`src/rtl/row_loader.sv`:
```
// rtl/row_loader.sv - pops 64-bit words from a FIFO into 4-word rows, handshaking each row with a consumer
//
// Purpose: on a start pulse, loads ROWS rows of four 64-bit words from a
// source FIFO into a row register file. Each full row is announced with a
// one-cycle full_row pulse. The next row is fetched only after the consumer
// returns row_ack. A done pulse follows the last acknowledged row.
//
// Parameters:
//   ROWS         rows per frame (1..255)
//
// Ports:
//   clk          clock, rising edge
//   rst          asynchronous active-high reset
//   start        one-cycle frame start (ignored unless idle)
//   fifo_empty   source FIFO has no word
//   fifo_rd_en   pop request; the word arrives on fifo_rd_data next cycle
//   fifo_rd_data popped FIFO word
//   wr_en        row register file write strobe
//   wr_addr      word slot 0..3 within the row
//   wr_data      word being written (holds its last value when idle)
//   full_row     one-cycle pulse once a 4-word row is stored
//   row_ack      consumer finished with the current row
//   busy         frame in progress
//   done         one-cycle pulse after the last row is acknowledged
//   stall_cnt    (only with ROW_LOADER_STALL_CNT_EN) saturating count of
//                fetch cycles starved by an empty FIFO
//
// Optional feature macro: ROW_LOADER_STALL_CNT_EN
module row_loader #(
    parameter int ROWS = 8
) (
    input  logic        clk,
    input  logic        rst,
    input  logic        start,
    input  logic        fifo_empty,
    output logic        fifo_rd_en,
    input  logic [63:0] fifo_rd_data,
    output logic        wr_en,
    output logic [1:0]  wr_addr,
    output logic [63:0] wr_data,
    output logic        full_row,
    input  logic        row_ack,
    output logic        busy,
    output logic        done
`ifdef ROW_LOADER_STALL_CNT_EN
    ,
    output logic [15:0] stall_cnt
`endif
);

    typedef enum logic [1:0] {
        S_IDLE,
        S_FETCH,
        S_NOTIFY,
        S_WAIT_ACK
    } state_t;

    state_t      r_state;
    state_t      w_next;
    logic [2:0]  r_issued;
    logic [2:0]  r_written;
    logic [7:0]  r_row_cnt;
    logic        r_rd_pend;
    logic [63:0] r_wr_data;
    logic        r_done;

    logic        w_pop;
    logic        w_start_ok;
    logic        w_clr_row;
    logic        w_finish;
    logic        w_last_row;

    // A pop is only requested while fewer than four words of this row have
    // been issued, so a row can never receive more than four writes.
    assign w_pop      = (r_state == S_FETCH) && !fifo_empty && (r_issued < 3'd4);
    // Widened by one bit so ROWS = 255 compares without overflow.
    assign w_last_row = (({1'b0, r_row_cnt} + 9'd1) == 9'(ROWS));

    always_comb begin
        w_next     = r_state;
        w_start_ok = 1'b0;
        w_clr_row  = 1'b0;
        w_finish   = 1'b0;
        case (r_state)
            S_IDLE: begin
                if (start) begin
                    w_next     = S_FETCH;
                    w_start_ok = 1'b1;
                end
            end
            S_FETCH: begin
                // Leave once the fourth word of the row is being written.
                if (r_rd_pend && (r_written == 3'd3)) begin
                    w_next = S_NOTIFY;
                end
            end
            S_NOTIFY: begin
                w_next = S_WAIT_ACK;
            end
            S_WAIT_ACK: begin
                if (row_ack) begin
                    if (w_last_row) begin
                        w_next   = S_IDLE;
                        w_finish = 1'b1;
                    end else begin
                        w_next    = S_FETCH;
                        w_clr_row = 1'b1;
                    end
                end
            end
            default: begin
                w_next = S_IDLE;
            end
        endcase
    end

    // Clearing r_rd_pend on reset drops the word of any read still in
    // flight, so an abandoned frame never produces a stray write.
    always_ff @(posedge clk or posedge rst) begin
        if (rst) begin
            r_state   <= S_IDLE;
            r_issued  <= 3'd0;
            r_written <= 3'd0;
            r_row_cnt <= 8'd0;
            r_rd_pend <= 1'b0;
            r_wr_data <= 64'd0;
            r_done    <= 1'b0;
        end else begin
            r_state   <= w_next;
            r_rd_pend <= w_pop;
            r_done    <= w_finish;
            if (w_start_ok || w_clr_row) begin
                r_issued  <= 3'd0;
                r_written <= 3'd0;
            end else begin
                if (w_pop) begin
                    r_issued <= r_issued + 3'd1;
                end
                if (r_rd_pend) begin
                    r_written <= r_written + 3'd1;
                end
            end
            if (w_start_ok) begin
                r_row_cnt <= 8'd0;
            end else if ((r_state == S_WAIT_ACK) && row_ack) begin
                r_row_cnt <= r_row_cnt + 8'd1;
            end
            if (r_rd_pend) begin
                r_wr_data <= fifo_rd_data;
            end
        end
    end

    // The FIFO word is forwarded in the cycle it arrives; the register keeps
    // the last written word visible while no write is in progress.
    assign fifo_rd_en = w_pop;
    assign wr_en      = r_rd_pend;
    assign wr_addr    = r_written[1:0];
    assign wr_data    = r_rd_pend ? fifo_rd_data : r_wr_data;
    assign full_row   = (r_state == S_NOTIFY);
    assign busy       = (r_state != S_IDLE);
    assign done       = r_done;

`ifdef ROW_LOADER_STALL_CNT_EN
    logic [15:0] r_stall_cnt;

    always_ff @(posedge clk or posedge rst) begin
        if (rst) begin
            r_stall_cnt <= 16'd0;
        end else if (w_start_ok) begin
            r_stall_cnt <= 16'd0;
        end else if ((r_state == S_FETCH) && (r_issued < 3'd4) && fifo_empty
                     && (r_stall_cnt != 16'hFFFF)) begin
            r_stall_cnt <= r_stall_cnt + 16'd1;
        end
    end

    assign stall_cnt = r_stall_cnt;
`endif

endmodule

```
`config.mk`:
```
export PLATFORM = asap7
export DESIGN_NAME = row_loader
export DESIGN_NICKNAME = d
export VERILOG_FILES = /design/src/rtl/row_loader.sv
export SDC_FILE = /design/constraint.sdc
export NUM_CORES = 1
export LEC_CHECK = 0
export BUFFER_PORTS_ARGS = -buffer_cell BUFx2_ASAP7_75t_R
export CORE_ASPECT_RATIO = 0.5
export CORE_UTILIZATION = 30
export CORNER = TC
export DETAILED_ROUTE_END_ITERATION = 10
export GPL_ROUTABILITY_DRIVEN = 0
export SYNTH_ARGS = -nofsm -noshare
export SYNTH_HDL_FRONTEND = slang
export SYNTH_SLANG_ARGS = --single-unit
```
`constraint.sdc`:
```
# times in ps, capacitances in fF
create_clock -name clk -period 680 [get_ports clk]
set_input_delay 170 -clock clk [delete_from_list [all_inputs] [get_ports clk]]
set_output_delay 170 -clock clk [all_outputs]
set_load 2 [all_outputs]
```
# After elaboration in Yosys (flattened, before gate mapping)

Cells that the tools add are included.

Equality and inequality tests: 8
Add/subtract/negate cells: 4
Multiplexer cells: 20
Reductions and logical operators: 12
Magnitude comparators: 1

Operators by type and width:

| operator                                           | number |
|---|---|
| 2-to-1 mux 64 bit                                  | 1 |
| 2-to-1 mux 8 bit                                   | 2 |
| 2-to-1 mux 3 bit                                   | 4 |
| adder 8 x 1 -> 9 bit (second input constant)       | 1 |
| == test 9 x 4 -> 1 bit (second input constant)     | 1 |
| 2-to-1 mux 1 bit                                   | 9 |
| adder 8 x 1 -> 8 bit (second input constant)       | 1 |
| case mux 2 bit (4 select lines)                    | 1 |
| nonzero test 2 bit                                 | 4 |
| adder 3 x 1 -> 3 bit (second input constant)       | 2 |
| 2-to-1 mux 2 bit                                   | 3 |
| == test 2 bit (second input constant)              | 2 |
| logical AND 1 bit                                  | 4 |
| != test 2 bit (second input constant)              | 2 |
| == test 3 x 2 -> 1 bit (second input constant)     | 1 |
| less-than comparator 3 bit (second input constant) | 1 |
| AND reduction 3 bit                                | 1 |
| == test 2 x 1 -> 1 bit (second input constant)     | 1 |
| zero test 2 bit                                    | 1 |
| != test 2 x 1 -> 1 bit (second input constant)     | 1 |
| zero test 1 bit                                    | 1 |
| logical OR 1 bit                                   | 1 |

Bits of input ports: 69
Register bits after elaboration: 82

# Depth between registers and ports, before layout

Gate-level depths: netlist of run 1.

Depth after elaboration: 7
Mapped depth: 5
Mapped depth without buffers: 4

# Worst setup path after synthesis of run 1

No wires, ideal clock.

Path type: input to output
From: in fifo_empty
To: out fifo_rd_en
Path slack: 293.7 ps
Arrival time: 216.3 ps
Buffers on the path: 0
Data required time: 510.0 ps
Stages on the path: 2
Cell sequence: INVx1 -> AND4x1

Longest elaborated chain between the ends: 3

RTL lines:

| element                        | line | RTL |
|---|---|---|
| from (decl)                    | 35   | `input logic fifo_empty,` |
| zero test 1 bit                | 75   | `assign w_pop = (r_state == S_FETCH) && !fifo_empty && (r_issued < 3'd4);` |
| logical AND 1 bit (2 in a row) | 75   |  |
| to (decl)                      | 36   | `output logic fifo_rd_en,` |

Every way passes these cells.

# Worst setup path after layout of run 1

From: reg r_rd_pend (netlist: wr_en)
To: out wr_data[33]

Longest elaborated chain between the ends: 1

RTL lines:

| element                | line | RTL |
|---|---|---|
| from (decl)            | 63   | `logic r_rd_pend;` |
| from (signal assigned) | 130  | `r_rd_pend <= w_pop;` |
| 2-to-1 mux 64 bit      | --   |  |
| to (decl)              | 40   | `output logic [63:0] wr_data,` |

Every way passes these cells.

==> results_dict.tcl, run 1 <==
set metrics [dict create \
    status "finished, final reports clean" \
    cp-start-kind "register" \
    synthTopCellsByArea "DFFASRHQNx1, OAI21x1, NAND2x1" \
    cts_tree "built" \
    yosysTopAreaCell "DFFASRHQNx1" \
    crit_chain "INVx4 -> BUFx3 -> NAND2x1 -> OAI21x1 -> BUFx2" \
    power.density_nw_per_um2 10500 \
    total_power_mw 0.728 \
    clockBufferDepth 2 \
    slew_violations 0 \
    die_w_um 20.6 \
    slowest_delay_ps 84 \
    rsz0062_at_grt "false" \
    hold_class "reg -> reg" \
    drcViolationCount 0 \
    cap_violations 0 \
    seq_area_frac_synth_pct 59.6 \
    vias 3607 \
    synth_area_per_cell_um2 0.174 \
    multiInputGateArea_um2 19.2 \
    final_cells 590 \
    clk_latency_ps 63 \
    drt_wl_total_mm 1.06 \
    drt_iter0_drc 58 \
    pin_count 140 \
    core_area_um2 171 \
    setup_ws_ps 140 \
    final_common_cell "BUFx2" \
    irDropWorstVdd_uv 2170 \
    fin_util_pct 40.6 \
    port_buffers 139 \
    viasPerCell 6.11 \
    synthToLayoutAreaGrowth_pct 32.6 \
    cts_max_level 3 \
    cp-end-kind "output pin" \
    synthCells 299 \
    critical-path-slowest-cell "DFFASRHQNx1" \
    wl_m2_um 360 \
    highest_layer "M5" \
    clock.fmax_mhz 1850 \
    holdBufCountCts 0 \
    num-nets-final 586 \
    tns_ps 0 \
    final-seq-area_um2 31.1 \
    placed_area_um2 67.1 \
    yosysTopAreaCellShare_pct 59.6 \
    layout_min_cycle_time_ps 540 \
    final_cell_mix "BUFx2, DFFASRHQNx1, TIEHIx1" \
    post-dp-hpwl_um 830 \
    slew_headroom_pct 30.7 \
    clock-sinks 82 \
    wl_m3_um 498 \
    cts-root-buf "BUFx4" \
    path_buf_inv 3 \
    grt_usage_pct 5.56 \
    yosysWarnings 1 \
    ant_nets 0 \
    syn_area_um2 52.1 \
    worstPathRequired_ps 510 \
    wl_per_cell_um 1.80 \
    tightest_slew_ps 222 \
    placementRows 34 \
    place_inst 574 \
    arrival_ps 370 \
    cts_buffers 9 \
    worstSetupPathType "reg -> out" \
    diodes 0 \
    dp_worst_setup_slack_ps 217 \
    grt_max_degree 54 \
    route.m4.wl_um 61 \
    finalCritPeriodShare_pct 79.4 \
    grt_remaining_overflow 0 \
    hold_viol 0 \
    fin_worst_skew_ps 3.82 \
    fin_area_um2 69.2 \
    ys_types 24 \
    drive_gt1_share_pct 35.4 \
    path_delay_family "buffers and inverters" \
    cts_resized 0 \
    cts_setup_buffers 0 \
    setup_viol 0 \
    firstDrtPassIters 4 \
    p_leak_nw 43.8 \
    grt_pass1_vias 3498 \
    die-height_um 11.3 \
    synth_seq_cells 82 \
    grt_pass1_wl_mm 1.65 \
    path_clk_slew_ps 24 \
    hold_slack_ps 52.8 \
    die-area_um2 234 \
    critPathMaxFanout 53 \
    num-fill-cells 861 \
    initial_core_util_pct 30.6 \
]
layout make-up:
type | instances | share of cell area, %
tie | 82 | 5.19
multi-input combinational | 186 | 27.8
clock buffer | 16 | 2.99
tap | 68 | 2.87
sequential | 82 | 45.0
timing repair buffer | 143 | 15.3
inverter | 13 | 0.907
worst register-to-register path, stage by stage (launching register included):
cell and delay, ps:
DFFASRHQNx1 84, INVx4 69, BUFx3 91, NAND2x1 24, OAI21x1 12
final timing paths:
check	to	slack [ps]	from	cells past startpoint
min reg2reg	r_wr_data[49]$_DFF_PP0_	53	r_wr_data[49]$_DFF_PP0_	1
min	r_wr_data[49]$_DFF_PP0_	53	r_wr_data[49]$_DFF_PP0_	1
max	wr_data[33]	140	wr_en$_DFF_PP0_	5
max in group asynchronous	r_wr_data[1]$_DFF_PP0_	390	rst	3
min in group asynchronous	r_wr_data[30]$_DFF_PP0_	156	rst	2
max reg2reg	r_wr_data[33]$_DFF_PP0_	380	wr_en$_DFF_PP0_	4
Yosys cell counts:
cell         count
TIEHIx1          1
AND4x1           2
XOR2x2           5
AND5x1           1
OA21x2           3
AND2x2           7
BUFx2           17
NOR2x1           4
OAI22x1          1
XNOR2x2          2
NOR3x1           1
DFFASRHQNx1     82
OR4x1            2
INVx1           13
OR5x1            3
AO21x1           2
NAND2x1         67
AND3x1           9
NAND2x2          1
OA211x2          1
AND2x4           1
OR3x1            4
OR2x2            4
OAI21x1         66
power by group:
group          switching (mW)  internal, mW
registers              0.0393         0.234
logic                   0.206         0.147
clock network          0.0463        0.0558
total                   0.292         0.436
per-layer routing:
layer  up-vias  track usage [%]
M1        1332                -
M3         200             10.8
M6           0                0
M7           -                0
M4         129             1.93
M5           0             4.19
M2        1946             10.7
sequential cells by signal, indices dropped and copies added (netlist names):
register / flops
r_issued: 3
done: 1
r_written: 3
r_state: 2
r_wr_data: 64
r_row_cnt: 8
wr_en: 1
kinds of logic (layout without fill, tap and decap cells):
family	after synthesis	count (layout)	share of synthesized area [%]
DFF	82	82	59.6
other	1	82	0.0839
buffers and inverters	30	172	3.47
AOI/OAI and AO/OA	73	73	16.2
and+or+nand+nor	106	106	18.5
xor gates and xnor gates	7	7	2.15
No activity file was read; power rests on OpenSTA's default activity.
==> run 2: changes to the inputs <==
- clock period: 680 -> 566 ps (I/O delays scaled with it)
==> run 2 against run 1 <==
Flip-flop and latch count is the same. Worst hold slack improved by 0.33 ps. Via count shrank 0.28%. Global-route usage rose by 0.34 points. Critical path type unchanged. Non-clock buffer count is 1 higher. Sequential power is 21% higher. Clock skew up 0.15 ps. Total power up 19%. Cell count unchanged. Setup slack got worse by 44 ps. Register-to-register slack lost 82 ps.
==> results_dict.tcl, run 2 (synthesis results as in run 1) <==
set metrics [dict create \
    p_leak_nw 43.8 \
    grt_usage_pct 5.90 \
    switchingPower_mw 0.353 \
    slowest_delay_ps 82 \
    r2r_cells 4 \
    core_area_um2 171 \
    clk_latency_ps 63 \
    layout_min_cycle_time_ps 470 \
    min_from "r_wr_data[40]$_DFF_PP0_" \
    regMostFlops "r_wr_data" \
    cts-root-buf "BUFx4" \
    slew_violations 0 \
    irDropWorstVdd_uv 2510 \
    die-area_um2 234 \
    cts_max_level 3 \
    finalCritPeriodShare_pct 83.0 \
    num-fill-cells 892 \
    critical-path-slowest-cell "DFFASRHQNx1" \
    multiInputGateArea_um2 19.2 \
    arrival_ps 328 \
    cp-end-kind "output pin" \
    cts_buffers 9 \
    final-seq-area_um2 31.1 \
    hold_viol 0 \
    drcViolationCount 0 \
    tightest_slew_ps 220 \
    cp-start-kind "register" \
    largest_register_ff_count 64 \
    critPathMaxFanout 37 \
    place_inst 575 \
    wl_per_cell_um 1.88 \
    synthToLayoutAreaGrowth_pct 32.5 \
    clockPowerShare_pct 12.6 \
    cts_setup_buffers 0 \
    placementRows 34 \
    cts_tree "built" \
    holdBufCountCts 0 \
    highest_layer "M5" \
    drive_gt1_share_pct 35.4 \
    diodes 0 \
    top_regs "r_wr_data: 64 flops, r_row_cnt: 8 flops" \
    die-height_um 11.3 \
    grt_pass1_wl_mm 1.75 \
    final_cells 590 \
    p_int_mw 0.514 \
    grt_remaining_overflow 0 \
    drt_iter0_drc 61 \
    pwr-share-comb_pct 49.4 \
    die_w_um 20.6 \
    grt_pass1_vias 3611 \
    cts_resized 0 \
    setup_viol 0 \
    viasPerCell 6.10 \
    rr_startpoint "r_row_cnt[0]$_DFFE_PP0P_" \
    clock-sinks 82 \
    fin_worst_skew_ps 3.97 \
    hold_class "reg -> reg" \
    drt_wl_total_mm 1.11 \
    crit_chain "INVx4 -> BUFx6f -> NAND2x1 -> OAI21x1 -> BUFx2" \
    route.m4.wl_um 57 \
    vias 3597 \
    ant_nets 0 \
    power.density_nw_per_um2 12600 \
    port_buffers 139 \
    post-dp-hpwl_um 868 \
    swShare_pct 40.7 \
    num-nets-final 587 \
    rsz0062_at_grt "false" \
    status "finished, final reports clean" \
    p_seq_share_pct 37.9 \
    clock.fmax_mhz 2130 \
    worstPathRequired_ps 425 \
    wl_m2_um 373 \
    cap_violations 0 \
    path_clk_slew_ps 25 \
    worstSetupPathType "reg -> out" \
    final_common_cell "BUFx2" \
    slew_headroom_pct 31.3 \
    startpoint "wr_en$_DFF_PP0_" \
    initial_core_util_pct 30.6 \
    hold_depth 1 \
    tns_ps 0 \
    wl_m3_um 539 \
    clockBufferDepth 2 \
    grt_max_degree 50 \
    firstDrtPassIters 3 \
    final_cell_mix "BUFx2, DFFASRHQNx1, TIEHIx1" \
    pin_count 140 \
]
-- run 2: changes by cell type in the layout (fill, tap and decap cells not counted) --
cell and change:
INVx3 +1, BUFx10 +1, BUFx3 -2, BUFx6f +3
BUFx8 -4, BUFx2 +1
-- run 2: final cells by class --
| cell class | count | share of cell area, % |
|---|---|---|
| Tie cell | 82 | 5.19 |
| Clock buffer | 14 | 2.39 |
| Tap cell | 68 | 2.87 |
| Sequential cell | 82 | 45.0 |
| Multi-Input combinational cell | 186 | 27.8 |
| Clock inverter | 1 | 0.106 |
| Timing Repair Buffer | 144 | 15.7 |
| Inverter | 13 | 0.908 |
-- run 2: final timing paths --
kind	end	slack, ps
min	r_wr_data[40]$_DFF_PP0_	53
max in group asynchronous	r_wr_data[1]$_DFF_PP0_	327
max	wr_data[12]	96
min in group asynchronous	r_wr_data[28]$_DFF_PP0_	128
min reg2reg	r_wr_data[40]$_DFF_PP0_	53
max reg2reg	r_row_cnt[7]$_DFFE_PP0P_	299
-- run 2: stage by stage --
| stage | utilization [%] | hold WS (ps) | cell area, µm² | setup slack [ps] | total power [mW] |
|---|---|---|---|---|---|
| after floorplan | - | 58.7 | 55.7 | 210 | 0.626 |
| after global placement | 39.5 | 53.8 | 67.3 | 172 | 0.765 |
| after detailed placement | 39.5 | 54.2 | 67.3 | 167 | 0.770 |
| after CTS | 40.5 | 53.4 | 69.1 | 95.5 | 0.878 |
| after global routing | 40.5 | 53.7 | 69.1 | 78.4 | 0.902 |
| final | 40.5 | 53.1 | 69.1 | 96.5 | 0.867 |
-- run 2: worst max-delay path: cells and delay by family, from the launching register on --
| family | cells | cell delay, ps |
|---|---|---|
| and+or+nand+nor | 1 | 26 |
| AOI/OAI and AO/OA | 1 | 17 |
| DFF | 1 | 82 |
| buffers and inverters | 3 | 121 |
-- run 2: metal layers --
layer	track usage, %	vias to the layer above
M6	0	0
M1	-	1333
M5	4.08	0
M4	2.05	138
M3	12.2	181
M7	0	-
M2	10.8	1945
-- run 2: power groups by stage --
stage               registers [mW]  logic [mW]  clock network, mW
floorplan                    0.327       0.299                  0
global placement             0.334       0.431                  0
detailed placement           0.335       0.435                  0
CTS                          0.330       0.435              0.113
global route                 0.334       0.451              0.117
finish                       0.329       0.428              0.110
